<file path="src/rtl/lrf_out_framer.sv">
// Output framing stage behind the LRF fusion core. It re-tags the stream with tuser on the start of each frame and tlast on the end of each row.
// A 2-entry skid buffer isolates the core from sink backpressure. Define LRF_OUT_FRAMER_CHECKSUM_EN to add a per-frame byte checksum.
module lrf_out_framer #(
  parameter int PIXELS_PER_BEAT = 16,
  parameter int IMAGE_DIM       = 512,
  parameter int DATA_WIDTH      = 8*PIXELS_PER_BEAT
) (
  input  logic                  s_axis_aclk,
  input  logic                  s_axis_aresetn,
  input  logic [DATA_WIDTH-1:0] s_axis_tdata,
  input  logic                  s_axis_tvalid,
  output logic                  s_axis_tready,
  input  logic                  s_axis_tlast,
  output logic [DATA_WIDTH-1:0] m_axis_tdata,
  output logic                  m_axis_tvalid,
  input  logic                  m_axis_tready,
  output logic                  m_axis_tlast,
  output logic                  m_axis_tuser,
  output logic [15:0]           frame_count,
  output logic                  tlast_err
`ifdef LRF_OUT_FRAMER_CHECKSUM_EN
  ,
  output logic [31:0]           frame_checksum,
  output logic                  checksum_valid
`endif
);

  localparam int BEATS_PER_ROW   = IMAGE_DIM / PIXELS_PER_BEAT;
  localparam int BEATS_PER_FRAME = BEATS_PER_ROW * IMAGE_DIM;
  localparam int COL_W = (BEATS_PER_ROW > 1) ? $clog2(BEATS_PER_ROW) : 1;
  localparam int ROW_W = (IMAGE_DIM > 1) ? $clog2(IMAGE_DIM) : 1;
  localparam logic [COL_W-1:0] COL_LAST = COL_W'(BEATS_PER_ROW - 1);
  localparam logic [ROW_W-1:0] ROW_LAST = ROW_W'(IMAGE_DIM - 1);

  if ((IMAGE_DIM % PIXELS_PER_BEAT) != 0 || BEATS_PER_FRAME < 1) begin : g_bad_cfg
    $error("lrf_out_framer: IMAGE_DIM must be a non-zero multiple of PIXELS_PER_BEAT");
  end

  typedef struct packed {
    logic [DATA_WIDTH-1:0] data;
    logic                  sof;
    logic                  eol;
    logic                  eof;
  } beat_t;

  logic [COL_W-1:0] col_q, col_d;
  logic [ROW_W-1:0] row_q, row_d;
  beat_t            main_q, main_d, skid_q, skid_d, in_beat;
  logic             main_valid_q, main_valid_d;
  logic             skid_valid_q, skid_valid_d;
  logic             s_ready_q, s_ready_d;
  logic [15:0]      frame_count_q, frame_count_d;
  logic             tlast_err_q, tlast_err_d;
  logic             accept, pop;
  logic             last_col, last_row, frame_end;

  assign accept = s_axis_tvalid & s_ready_q;
  assign pop    = main_valid_q & m_axis_tready;

  // Input tagging: position counters decide sof/eol/eof; an upstream tlast forces end of row and frame.
  always_comb begin
    last_col     = (col_q == COL_LAST);
    last_row     = (row_q == ROW_LAST);
    frame_end    = last_col & last_row;
    in_beat.data = s_axis_tdata;
    in_beat.sof  = (col_q == '0) && (row_q == '0);
    in_beat.eol  = last_col | s_axis_tlast;
    in_beat.eof  = frame_end | s_axis_tlast;
    tlast_err_d  = accept & (s_axis_tlast ^ frame_end);
  end

  always_comb begin
    col_d = col_q;
    row_d = row_q;
    if (accept) begin
      if (frame_end || s_axis_tlast) begin
        col_d = '0;
        row_d = '0;
      end else if (last_col) begin
        col_d = '0;
        row_d = row_q + 1'b1;
      end else begin
        col_d = col_q + 1'b1;
      end
    end
  end

  // Main register feeds the output; the skid register only fills when main is stalled, so ready can be registered.
  always_comb begin
    main_d       = main_q;
    main_valid_d = main_valid_q;
    skid_d       = skid_q;
    skid_valid_d = skid_valid_q;
    if (!main_valid_q || pop) begin
      if (skid_valid_q) begin
        main_d       = skid_q;
        main_valid_d = 1'b1;
        skid_valid_d = 1'b0;
      end else begin
        main_valid_d = accept;
        if (accept) begin
          main_d = in_beat;
        end
      end
    end else if (accept) begin
      skid_d       = in_beat;
      skid_valid_d = 1'b1;
    end
    s_ready_d     = ~skid_valid_d;
    frame_count_d = frame_count_q + {15'd0, pop & main_q.eof};
  end

  always_ff @(posedge s_axis_aclk or negedge s_axis_aresetn) begin
    if (!s_axis_aresetn) begin
      col_q         <= '0;
      row_q         <= '0;
      main_q        <= '0;
      main_valid_q  <= 1'b0;
      skid_q        <= '0;
      skid_valid_q  <= 1'b0;
      s_ready_q     <= 1'b0;
      frame_count_q <= '0;
      tlast_err_q   <= 1'b0;
    end else begin
      col_q         <= col_d;
      row_q         <= row_d;
      main_q        <= main_d;
      main_valid_q  <= main_valid_d;
      skid_q        <= skid_d;
      skid_valid_q  <= skid_valid_d;
      s_ready_q     <= s_ready_d;
      frame_count_q <= frame_count_d;
      tlast_err_q   <= tlast_err_d;
    end
  end

  assign s_axis_tready = s_ready_q;
  assign m_axis_tdata  = main_q.data;
  assign m_axis_tvalid = main_valid_q;
  assign m_axis_tlast  = main_q.eol;
  assign m_axis_tuser  = main_q.sof;
  assign frame_count   = frame_count_q;
  assign tlast_err     = tlast_err_q;

`ifdef LRF_OUT_FRAMER_CHECKSUM_EN
  logic [31:0] acc_q, acc_d;
  logic [31:0] csum_q, csum_d;
  logic        csum_valid_q, csum_valid_d;
  logic [31:0] beat_sum;

  // Sums the bytes of the beat currently leaving the output register.
  always_comb begin
    beat_sum = '0;
    for (int i = 0; i < PIXELS_PER_BEAT; i++) begin
      beat_sum = beat_sum + {24'd0, main_q.data[8*i +: 8]};
    end
  end

  always_comb begin
    acc_d        = acc_q;
    csum_d       = csum_q;
    csum_valid_d = 1'b0;
    if (pop) begin
      if (main_q.eof) begin
        csum_d       = acc_q + beat_sum;
        csum_valid_d = 1'b1;
        acc_d        = '0;
      end else begin
        acc_d = acc_q + beat_sum;
      end
    end
  end

  always_ff @(posedge s_axis_aclk or negedge s_axis_aresetn) begin
    if (!s_axis_aresetn) begin
      acc_q        <= '0;
      csum_q       <= '0;
      csum_valid_q <= 1'b0;
    end else begin
      acc_q        <= acc_d;
      csum_q       <= csum_d;
      csum_valid_q <= csum_valid_d;
    end
  end

  assign frame_checksum = csum_q;
  assign checksum_valid = csum_valid_q;
`endif

endmodule

</file>
<file path="config.mk">
export PLATFORM = asap7
export DESIGN_NAME = lrf_out_framer
export DESIGN_NICKNAME = d
export VERILOG_FILES = /design/src/rtl/lrf_out_framer.sv
export SDC_FILE = /design/constraint.sdc
export NUM_CORES = 1
export LEC_CHECK = 0
export ABC_AREA = 1
export BUFFER_PORTS_ARGS = -buffer_cell BUFx2_ASAP7_75t_R
export CORE_UTILIZATION = 29
export CORNER = TC
export DETAILED_ROUTE_END_ITERATION = 16
export RECOVER_POWER = 50
export SYNTH_ARGS = -nofsm -noshare
export SYNTH_HDL_FRONTEND = slang
export SYNTH_SLANG_ARGS = --single-unit
</file>
<file path="constraint.sdc">
# times in ps, capacitances in fF
create_clock -name s_axis_aclk -period 330 [get_ports s_axis_aclk]
set_input_delay 33 -clock s_axis_aclk [delete_from_list [all_inputs] [get_ports s_axis_aclk]]
set_output_delay 33 -clock s_axis_aclk [all_outputs]
set_load 5 [all_outputs]
</file>
# Word level (Yosys, flattened, before mapping)
# Cells that the tools add are included.
dict set report totals {
  input_bits 133
  wordCells 50
  out_inout_bits 149
  regBits 296
}
dict set report op_classes {
  addsub 3
  n_reduce_logical 11
  mux 9
  eq_ne 2
  n_bitwise 10
}
# cell n
set ops {}
lappend ops {{$mux 131} 2}
lappend ops {{$mux 9} 2}
lappend ops {{$add 16x1->16} 1}
lappend ops {{$mux 5} 2}
lappend ops {{$add 9x1->9 const B} 1}
lappend ops {{$eq 9x9->1 const B} 1}
lappend ops {{$logic_not 9->1} 1}
lappend ops {{$reduce_and 2->1} 3}
lappend ops {{$add 5x1->5 const B} 1}
lappend ops {{$and 1x1->1} 5}
lappend ops {{$eq 5x5->1 const B} 1}
lappend ops {{$logic_not 5->1} 1}
lappend ops {{$reduce_bool 2->1} 2}
lappend ops {{$mux 1} 3}
lappend ops {{$logic_or 1x1->1} 2}
lappend ops {{$not 1->1} 2}
lappend ops {{$or 1x1->1} 2}
lappend ops {{$logic_and 1x1->1} 1}
lappend ops {{$logic_not 1->1} 1}
lappend ops {{$xor 1x1->1} 1}

# Longest topological paths before layout
# Gate-level depths: netlist of run 1.
dict set report depth {
  depth_word 5
  ltp_mapped 8
  mapped_depth_nobuf 7
}

# Least setup slack after synthesis of run 1
# Ideal clock, no wire load.
dict set report synth_timing {
  kind {reg2reg}
  startpoint {register row_q[0]}
  endpoint {register col_q[0]}
  setup_time_ps 25.1
  stages_incl_launch_ff 7
  path_buffers 0
  synth_period_minus_slack_ps 259.7
  required_ps 304.9
  path_slack_ps 70.3
  arrival_ps 234.6
  cell_sequence {DFFASRHQNx1 NOR2x2 NAND2x2 NOR2x2 AOI21x1 NOR2x2 NOR2x1}
}
dict set report synth_between {
  elab_chain_len 4
}
# item line_no
set synth_lines {}
lappend synth_lines {{from (decl)} 47} ;# logic [ROW_W-1:0] row_q, row_d;
lappend synth_lines {{from (signal assigned)} 126} ;# row_q <= row_d;
lappend synth_lines {{$eq 9x9->1} 63} ;# last_row = (row_q == ROW_LAST);
lappend synth_lines {{$and 1x1->1} 64} ;# frame_end = last_col & last_row;
lappend synth_lines {{$logic_or 1x1->1} 76} ;# if (frame_end || s_axis_tlast) begin
lappend synth_lines {{$mux 5} 76}
lappend synth_lines {{to (signal assigned)} 125} ;# col_q <= col_d;
lappend synth_lines {{to (decl)} 46} ;# logic [COL_W-1:0] col_q, col_d;
# No other way between the ends.
# A chain may end at the register's enable or synchronous reset.

# Worst setup path after layout of run 1
dict set report layout_timing {
  startpoint {register s_ready_q, in the netlist s_axis_tready}
  endpoint {register skid_q[42] (netlist bit)}
}
dict set report layout_between {
  elab_chain_len 2
}
# item line_no
set layout_lines {}
lappend layout_lines {{from (decl)} 51} ;# logic s_ready_q, s_ready_d;
lappend layout_lines {{from (signal assigned)} 131} ;# s_ready_q <= s_ready_d;
lappend layout_lines {{$and 1x1->1} 57} ;# assign accept = s_axis_tvalid & s_ready_q;
lappend layout_lines {{$reduce_and 2->1 (no source line)} -}
lappend layout_lines {{to (signal assigned)} 129} ;# skid_q <= skid_d;
lappend layout_lines {{to (decl)} 48} ;# beat_t main_q, main_d, skid_q, skid_d, in_beat;
# No other way between the ends.

==> results of run 1 <==
[cell usage in the layout, fill, tap and decap left out, types with 3 or more instances in the layout]
| cell | n |
|---|---|
| INVx2 | 3 |
| AND3x1 | 6 |
| OR3x1 | 3 |
| OA21x2 | 5 |
| BUFx3 | 16 |
| NOR3x1 | 3 |
| NAND2x2 | 3 |
| NOR2x1 | 285 |
| BUFx8 | 5 |
| DFFASRHQNx1 | 296 |
| NAND2x1 | 20 |
| BUFx16f | 16 |
| AND4x1 | 3 |
| BUFx10 | 3 |
| AOI211x1 | 129 |
| TIEHIx1 | 296 |
| AO21x1 | 264 |
| NOR2x2 | 5 |
| BUFx2 | 689 |
| AOI21x1 | 8 |
| INVx1 | 159 |
| CKINVDCx5p33 | 3 |
| XOR2x2 | 20 |
| OAI21x1 | 9 |
| NAND3x1 | 5 |
| BUFx6f | 19 |
| AND2x2 | 10 |
[worst min-delay path, delay by kind of cell]
family,cells,cell delay [ps]
buffers and inverters,3,54
AOI/OAI and AO/OA,1,22
[power by group]
group          switching, mW  internal [mW]  leakage, nW
Clock                  0.389          0.423         10.8
Sequential             0.175           1.31         50.7
Combinational          0.815          0.635          116
[flip-flops by register name, summed over array words and instances (netlist names), 5 cells and up]
name	flops
m_axis_tdata	128
frame_count	16
skid_q	131
col_q	5
row_q	9
[metrics by stage]
| stage | instance area, µm² | utilization | setup WS [ps] | cells |
|---|---|---|---|---|
| 2_1_floorplan | 233 | - | 70.3 | 1762 |
| 3_3_place_gp | 250 | 0.334 | 45.1 | 2127 |
| 3_5_place_dp | 250 | 0.334 | 41.7 | 2127 |
| 4_1_cts | 287 | 0.382 | 31.2 | 2549 |
| 5_1_grt | 286 | 0.382 | 8.48 | 2553 |
| 6_report | 286 | 0.382 | 19.5 | 2553 |
[metal layers]
layer | wire length [µm] | share of wire | global-route usage | vias to the layer above
M5 | 173 | 0.036 | 0.0130 | 0
M3 | 2340 | 0.49 | 0.133 | 827
M6 | 0 | 0 | 0 | 0
M1 | - | - | - | 5951
M4 | 432 | 0.091 | 0.0198 | 185
M2 | 1790 | 0.38 | 0.149 | 8696
M7 | 0 | 0 | 0 | -
[worst paths after layout]
check / start / cells past startpoint / slack, ps / to
setup reg to reg: s_axis_tready$_DFF_PN0_ / 8 / 19 / skid_q[42]$_DFFE_PN0P_
hold / removal: s_axis_tdata[67] / 4 / 6 / skid_q[70]$_DFFE_PN0P_
min in group asynchronous: s_axis_aresetn / 4 / 32 / m_axis_tdata[46]$_DFFE_PN0P_
hold reg to reg: m_axis_tlast$_DFFE_PN0P_ / 1 / 60 / m_axis_tlast$_DFFE_PN0P_
max in group asynchronous: s_axis_aresetn / 4 / 139 / col_q[4]$_DFFE_PN0P_
setup / recovery: s_axis_tready$_DFF_PN0_ / 8 / 19 / skid_q[42]$_DFFE_PN0P_
[logic make-up (layout without fill, tap and decap cells)]
kind of cell           after synthesis  in the layout  share of synthesized area
AO/OA/AOI/OAI                      418            418                      0.220
XOR/XNOR                            22             22                     0.0160
buffers and inverters              381            919                      0.109
flip-flops                         296            296                      0.510
other                                1            296                   0.000199
AND/OR/NAND/NOR                    349            349                      0.144
[area by class of cell]
cell class,count,area [µm²],area share
Clock buffer,28,6.65,0.0232
Clock inverter,5,1.15,0.00402
Inverter,165,7.42,0.0259
Multi-Input combinational cell,789,83.8,0.293
Sequential cell,296,112,0.392
Tap cell,253,7.38,0.0258
Tie cell,296,12.9,0.0452
Timing Repair Buffer,721,54.8,0.191
==> flow_metrics.py, run 1 <==
metrics = {
    "cells_and_area": {
        "area_growth_syn_to_layout_pct": 30.1,
        "finalNetCount": 2421,
        "antenna-diode-count": 0,
        "layout-drive-gt1-share": 0.353,
        "n_fill_cell": 3513,
    },
    "timing": {
        "max_clock_freq_mhz": 3220,
        "grt_setup_unrepaired": "no",
        "timing.final.setup_violations": 0,
        "fin_worst_hold_slack_ps": 6.45,
        "final_period_minus_worst_setup_slack_ps": 311,
        "drv_slew": 75,
        "tightest_pin_transition_ps": 361,
        "final.setup.tns_ps": 0,
        "post-route-period-util": 0.941,
        "worst_slew_margin_rel": -0.128,
        "finalHoldViolations": 0,
        "finClkSkew_ps": 9.56,
    },
    "place": {
        "routabilityCongestion": 0.533,
        "post-dp-hpwl_um": 3230,
        "place.port_buffers": 281,
    },
    "global_routing": {
        "grt_remaining_overflow": 0,
        "grt_first_pass_wirelength_um": 7520,
        "total_track_usage": 0.0645,
        "grt_pass1_vias": 15000,
        "grt_max_degree": 75,
    },
    "clocking": {
        "numClockSinks": 296,
        "cts.htree.levels": 1,
        "cts_buffers": 19,
        "ctsLongestPathBuffers": 3,
        "path_clk_slew_ps": 16,
        "worst_skew_pair.late_latency_ps": 92,
        "clockRootBuffer": "BUFx8",
        "tritoncts": "done",
        "cts_setup_buffers": 0,
        "cts-hold-fix-buffers": 389,
    },
    "routing": {
        "routed_via_density": 6.13,
        "route.antenna.remaining_nets": 0,
        "drtIter0Drc": 217,
        "drt_pre_antenna_iters": 4,
        "wl_per_cell_um": 1.86,
        "totalWireLength_um": 4740,
        "via_count": 15700,
        "number_of_remaining_drc_errors": 0,
    },
    "worst_setup_path": {
        "slowest_stage": "DFFASRHQNx1",
        "count_of_buffering_cells_on_the_critical_path_with_inverters_included": 4,
        "path_cells": "INVx3 -> NAND2x2 -> NOR2x2 -> BUFx6f -> BUFx10 -> NOR2x1 -> AO21x1 -> BUFx2",
        "path_max_fanout": 54,
        "slowest_delay_ps": 63,
        "critPathTopFamily": "buffers and inverters",
        "crit_path_start_kind": "register",
        "critical_path.endpoint_type": "register",
        "cp_data_required_time_ps": 399,
        "timing.setup.critical_path_class": "reg -> reg",
        "data_arrival_critical_path_ps": 379,
    },
    "floorplanning": {
        "design.die.area_um2": 873,
        "row_count": 101,
        "fp.dieH_um": 29.6,
        "die_w_um": 29.6,
        "coreArea_um2": 750,
        "start_util": 0.294,
        "ports_placed_on_the_boundary": 282,
    },
    "power": {
        "total_power_mw": 3.75,
        "power.ir.vdd_worst_v": 0.00792,
        "power_density_over_the_cells_mw_per_mm2": 13100,
        "total_leakage_power_nw": 178,
    },
    "outcome": {
        "failing_checks": "max-slew violations",
        "result_of_the_run": "finished, violations left",
    },
    "synthesis": {
        "netlist-cell-type-count": 31,
        "synthesis.area_um2": 220,
        "dominantRegCellSynth": "DFFASRHQNx1",
        "post-synth-top-area-fraction": 0.510,
        "synth-seq-cells": 296,
        "post-synth-top-area-cell": "DFFASRHQNx1",
        "post_synth_main_area_contributors": "DFFASRHQNx1 51%, NOR2x1 11%, AO21x1 11%",
        "ys_top_cells_by_count": "296 x DFFASRHQNx1, 285 x NOR2x1, 265 x AO21x1",
        "synth.yosys.seq_area_share": 0.510,
        "synthesis.instances": 1467,
        "synth_area_per_cell_um2": 0.150,
        "ys_warn_count": 1,
        "synthMostInstantiatedCell": "DFFASRHQNx1",
        "synth-async-reset-ratio": 1.00,
    },
    "hold_path": {
        "timing.hold.worst.class": "in -> reg",
    },
    "run": {
        "drv.max_cap_violation_count": 0,
    },
}
(Power assumes the default switching activity.)
==> run 2, diff against run 1 <==
REMOVE_ABC_BUFFERS = 1   (was not set)
==> run 2 against run 1 <==
Net effect: design area rose by 0.34%; first-iteration DRC count rose by 53%; critical path type unchanged; the flow now finishes without violations; critical path depth did not move.
==> flow_metrics.py, run 2 (synthesis gave the netlist of run 1 again) <==
metrics = {
    "outcome": {
        "result_of_the_run": "complete, no violations",
    },
    "timing": {
        "finalHoldViolations": 0,
        "timing.final.setup_violations": 0,
        "final_period_minus_worst_setup_slack_ps": 304,
        "final.setup.tns_ps": 0,
        "worst_slew_margin_rel": 0.0234,
        "post-route-period-util": 0.921,
        "max_clock_freq_mhz": 3290,
        "fin_worst_hold_slack_ps": 8.71,
        "grt_setup_unrepaired": "no",
        "drv_slew": 0,
        "tightest_pin_transition_ps": 313,
        "post-route-worst-setup-slack_ps": 26.1,
        "finClkSkew_ps": 10.0,
    },
    "cells_and_area": {
        "most-common-layout-cells": "688 x BUFx2, 296 x DFFASRHQNx1, 296 x TIEHIx1",
        "largest_reg_flops": 131,
        "layout-drive-gt1-share": 0.356,
        "finalNonFillerCells": 2568,
        "antenna-diode-count": 0,
        "regMostFlops": "skid_q",
        "area_growth_syn_to_layout_pct": 30.5,
        "n_fill_cell": 3491,
        "final_core_utilization": 0.383,
        "finalNetCount": 2435,
        "mostFrequentLayoutCell": "BUFx2",
        "area.sequential_um2": 112,
        "combined_area_of_the_multi_input_logic_cells_um2": 83.8,
    },
    "routing": {
        "sum_of_m4_wire_segment_lengths_after_detailed_routing_um": 417,
        "via_count": 15600,
        "route.antenna.remaining_nets": 0,
        "number_of_remaining_drc_errors": 0,
        "routed_via_density": 6.08,
        "drtIter0Drc": 331,
        "m3_wirelength_um": 2420,
        "wl_per_cell_um": 1.89,
        "totalWireLength_um": 4860,
        "detail_route.wirelength.m2_um": 1850,
        "drt_pre_antenna_iters": 3,
    },
    "clocking": {
        "cts-hold-fix-buffers": 396,
        "clockRootBuffer": "BUFx8",
        "numClockSinks": 296,
        "worst_skew_pair.late_latency_ps": 91,
        "path_clk_slew_ps": 18,
        "cts.htree.levels": 1,
        "cts_setup_buffers": 0,
        "ctsLongestPathBuffers": 3,
        "cts_buffers": 19,
        "tritoncts": "done",
    },
    "floorplanning": {
        "coreArea_um2": 750,
        "fp.dieH_um": 29.6,
        "die_w_um": 29.6,
        "start_util": 0.294,
        "ports_placed_on_the_boundary": 282,
        "design.die.area_um2": 873,
        "row_count": 101,
    },
    "global_routing": {
        "grt_remaining_overflow": 0,
        "total_track_usage": 0.0666,
        "grt_first_pass_wirelength_um": 7770,
        "grt_pass1_vias": 15400,
        "grt_max_degree": 69,
    },
    "worst_setup_path": {
        "worstRegToRegCells": 8,
        "path_max_fanout": 43,
        "timing.setup.critical_path_class": "reg -> reg",
        "data_arrival_critical_path_ps": 375,
        "cp_data_required_time_ps": 401,
        "critical_path.endpoint_type": "register",
        "crit_path_start_kind": "register",
        "ff2ff_setup_slack_ps": 26,
    },
    "power": {
        "power_density_over_the_cells_mw_per_mm2": 13200,
        "power.ir.vdd_worst_v": 0.00691,
        "total_leakage_power_nw": 179,
    },
    "place": {
        "place.detailed.instances": 2138,
        "post-dp-hpwl_um": 3380,
        "routabilityCongestion": 0.537,
        "place.port_buffers": 281,
        "dpl_worst_slack_ps": 55.9,
    },
    "hold_path": {
        "timing.hold.worst.class": "in -> reg",
        "worst_hold_path.num_cells": 4,
    },
    "run": {
        "drv.max_cap_violation_count": 0,
    },
}
==> run 2: cell types whose count changed in the layout (fill, tap and decap cells not counted), sizes merged <==
cell,before,now
BUF,749,758
CKINVDC,3,2
INV,167,174
==> run 2: final timing paths <==
check / startpoint / endpoint
min in group asynchronous: s_axis_aresetn / m_axis_tdata[87]$_DFFE_PN0P_
hold reg to reg: m_axis_tlast$_DFFE_PN0P_ / m_axis_tlast$_DFFE_PN0P_
setup / recovery: m_axis_tvalid$_DFFE_PN0P_ / skid_q[3]$_DFFE_PN0P_
max in group asynchronous: s_axis_aresetn / m_axis_tdata[113]$_DFFE_PN0P_
setup reg to reg: m_axis_tvalid$_DFFE_PN0P_ / skid_q[3]$_DFFE_PN0P_
hold / removal: m_axis_tready / frame_count[1]$_DFF_PN0_
==> run 2: per-layer routing <==
layer | global-route usage | vias to the layer above
M7 | 0 | -
M4 | 0.0182 | 190
M3 | 0.142 | 786
M1 | - | 5980
M6 | 0 | 0
M2 | 0.150 | 8661
M5 | 0.0139 | 2
==> run 2: per-stage QoR <==
step / area, µm² / power, mW
floorplan: 216 / 2.54
global placement: 251 / 2.78
detailed placement: 251 / 2.79
CTS: 288 / 3.81
global route: 287 / 3.92
finish: 287 / 3.78
==> run 2: cell type report <==
class,instances,share of cell area
well taps,253,0.0257
repair buffers,735,0.194
multi-input cells,789,0.292
clock inverters,11,0.00507
inverters,165,0.0258
tie cells,296,0.0451
flip-flops and latches,296,0.390
clock buffers,23,0.0224
==> run 2: report_power, final <==
group / leakage (nW) / internal [mW] / switching [mW]
sequential: 50.7 / 1.31 / 0.171
clock: 11.3 / 0.429 / 0.406
combinational: 117 / 0.646 / 0.824
total: 179 / 2.38 / 1.40
==> run 2: worst max-delay path: stages (launching register included) <==
cell and delay [ps]:
DFFASRHQNx1 68, NOR2x1 24, INVx2 23, NOR2x2 15, BUFx6f 26, BUFx6f 46
NOR2x1 19, AO21x1 20, BUFx2 19
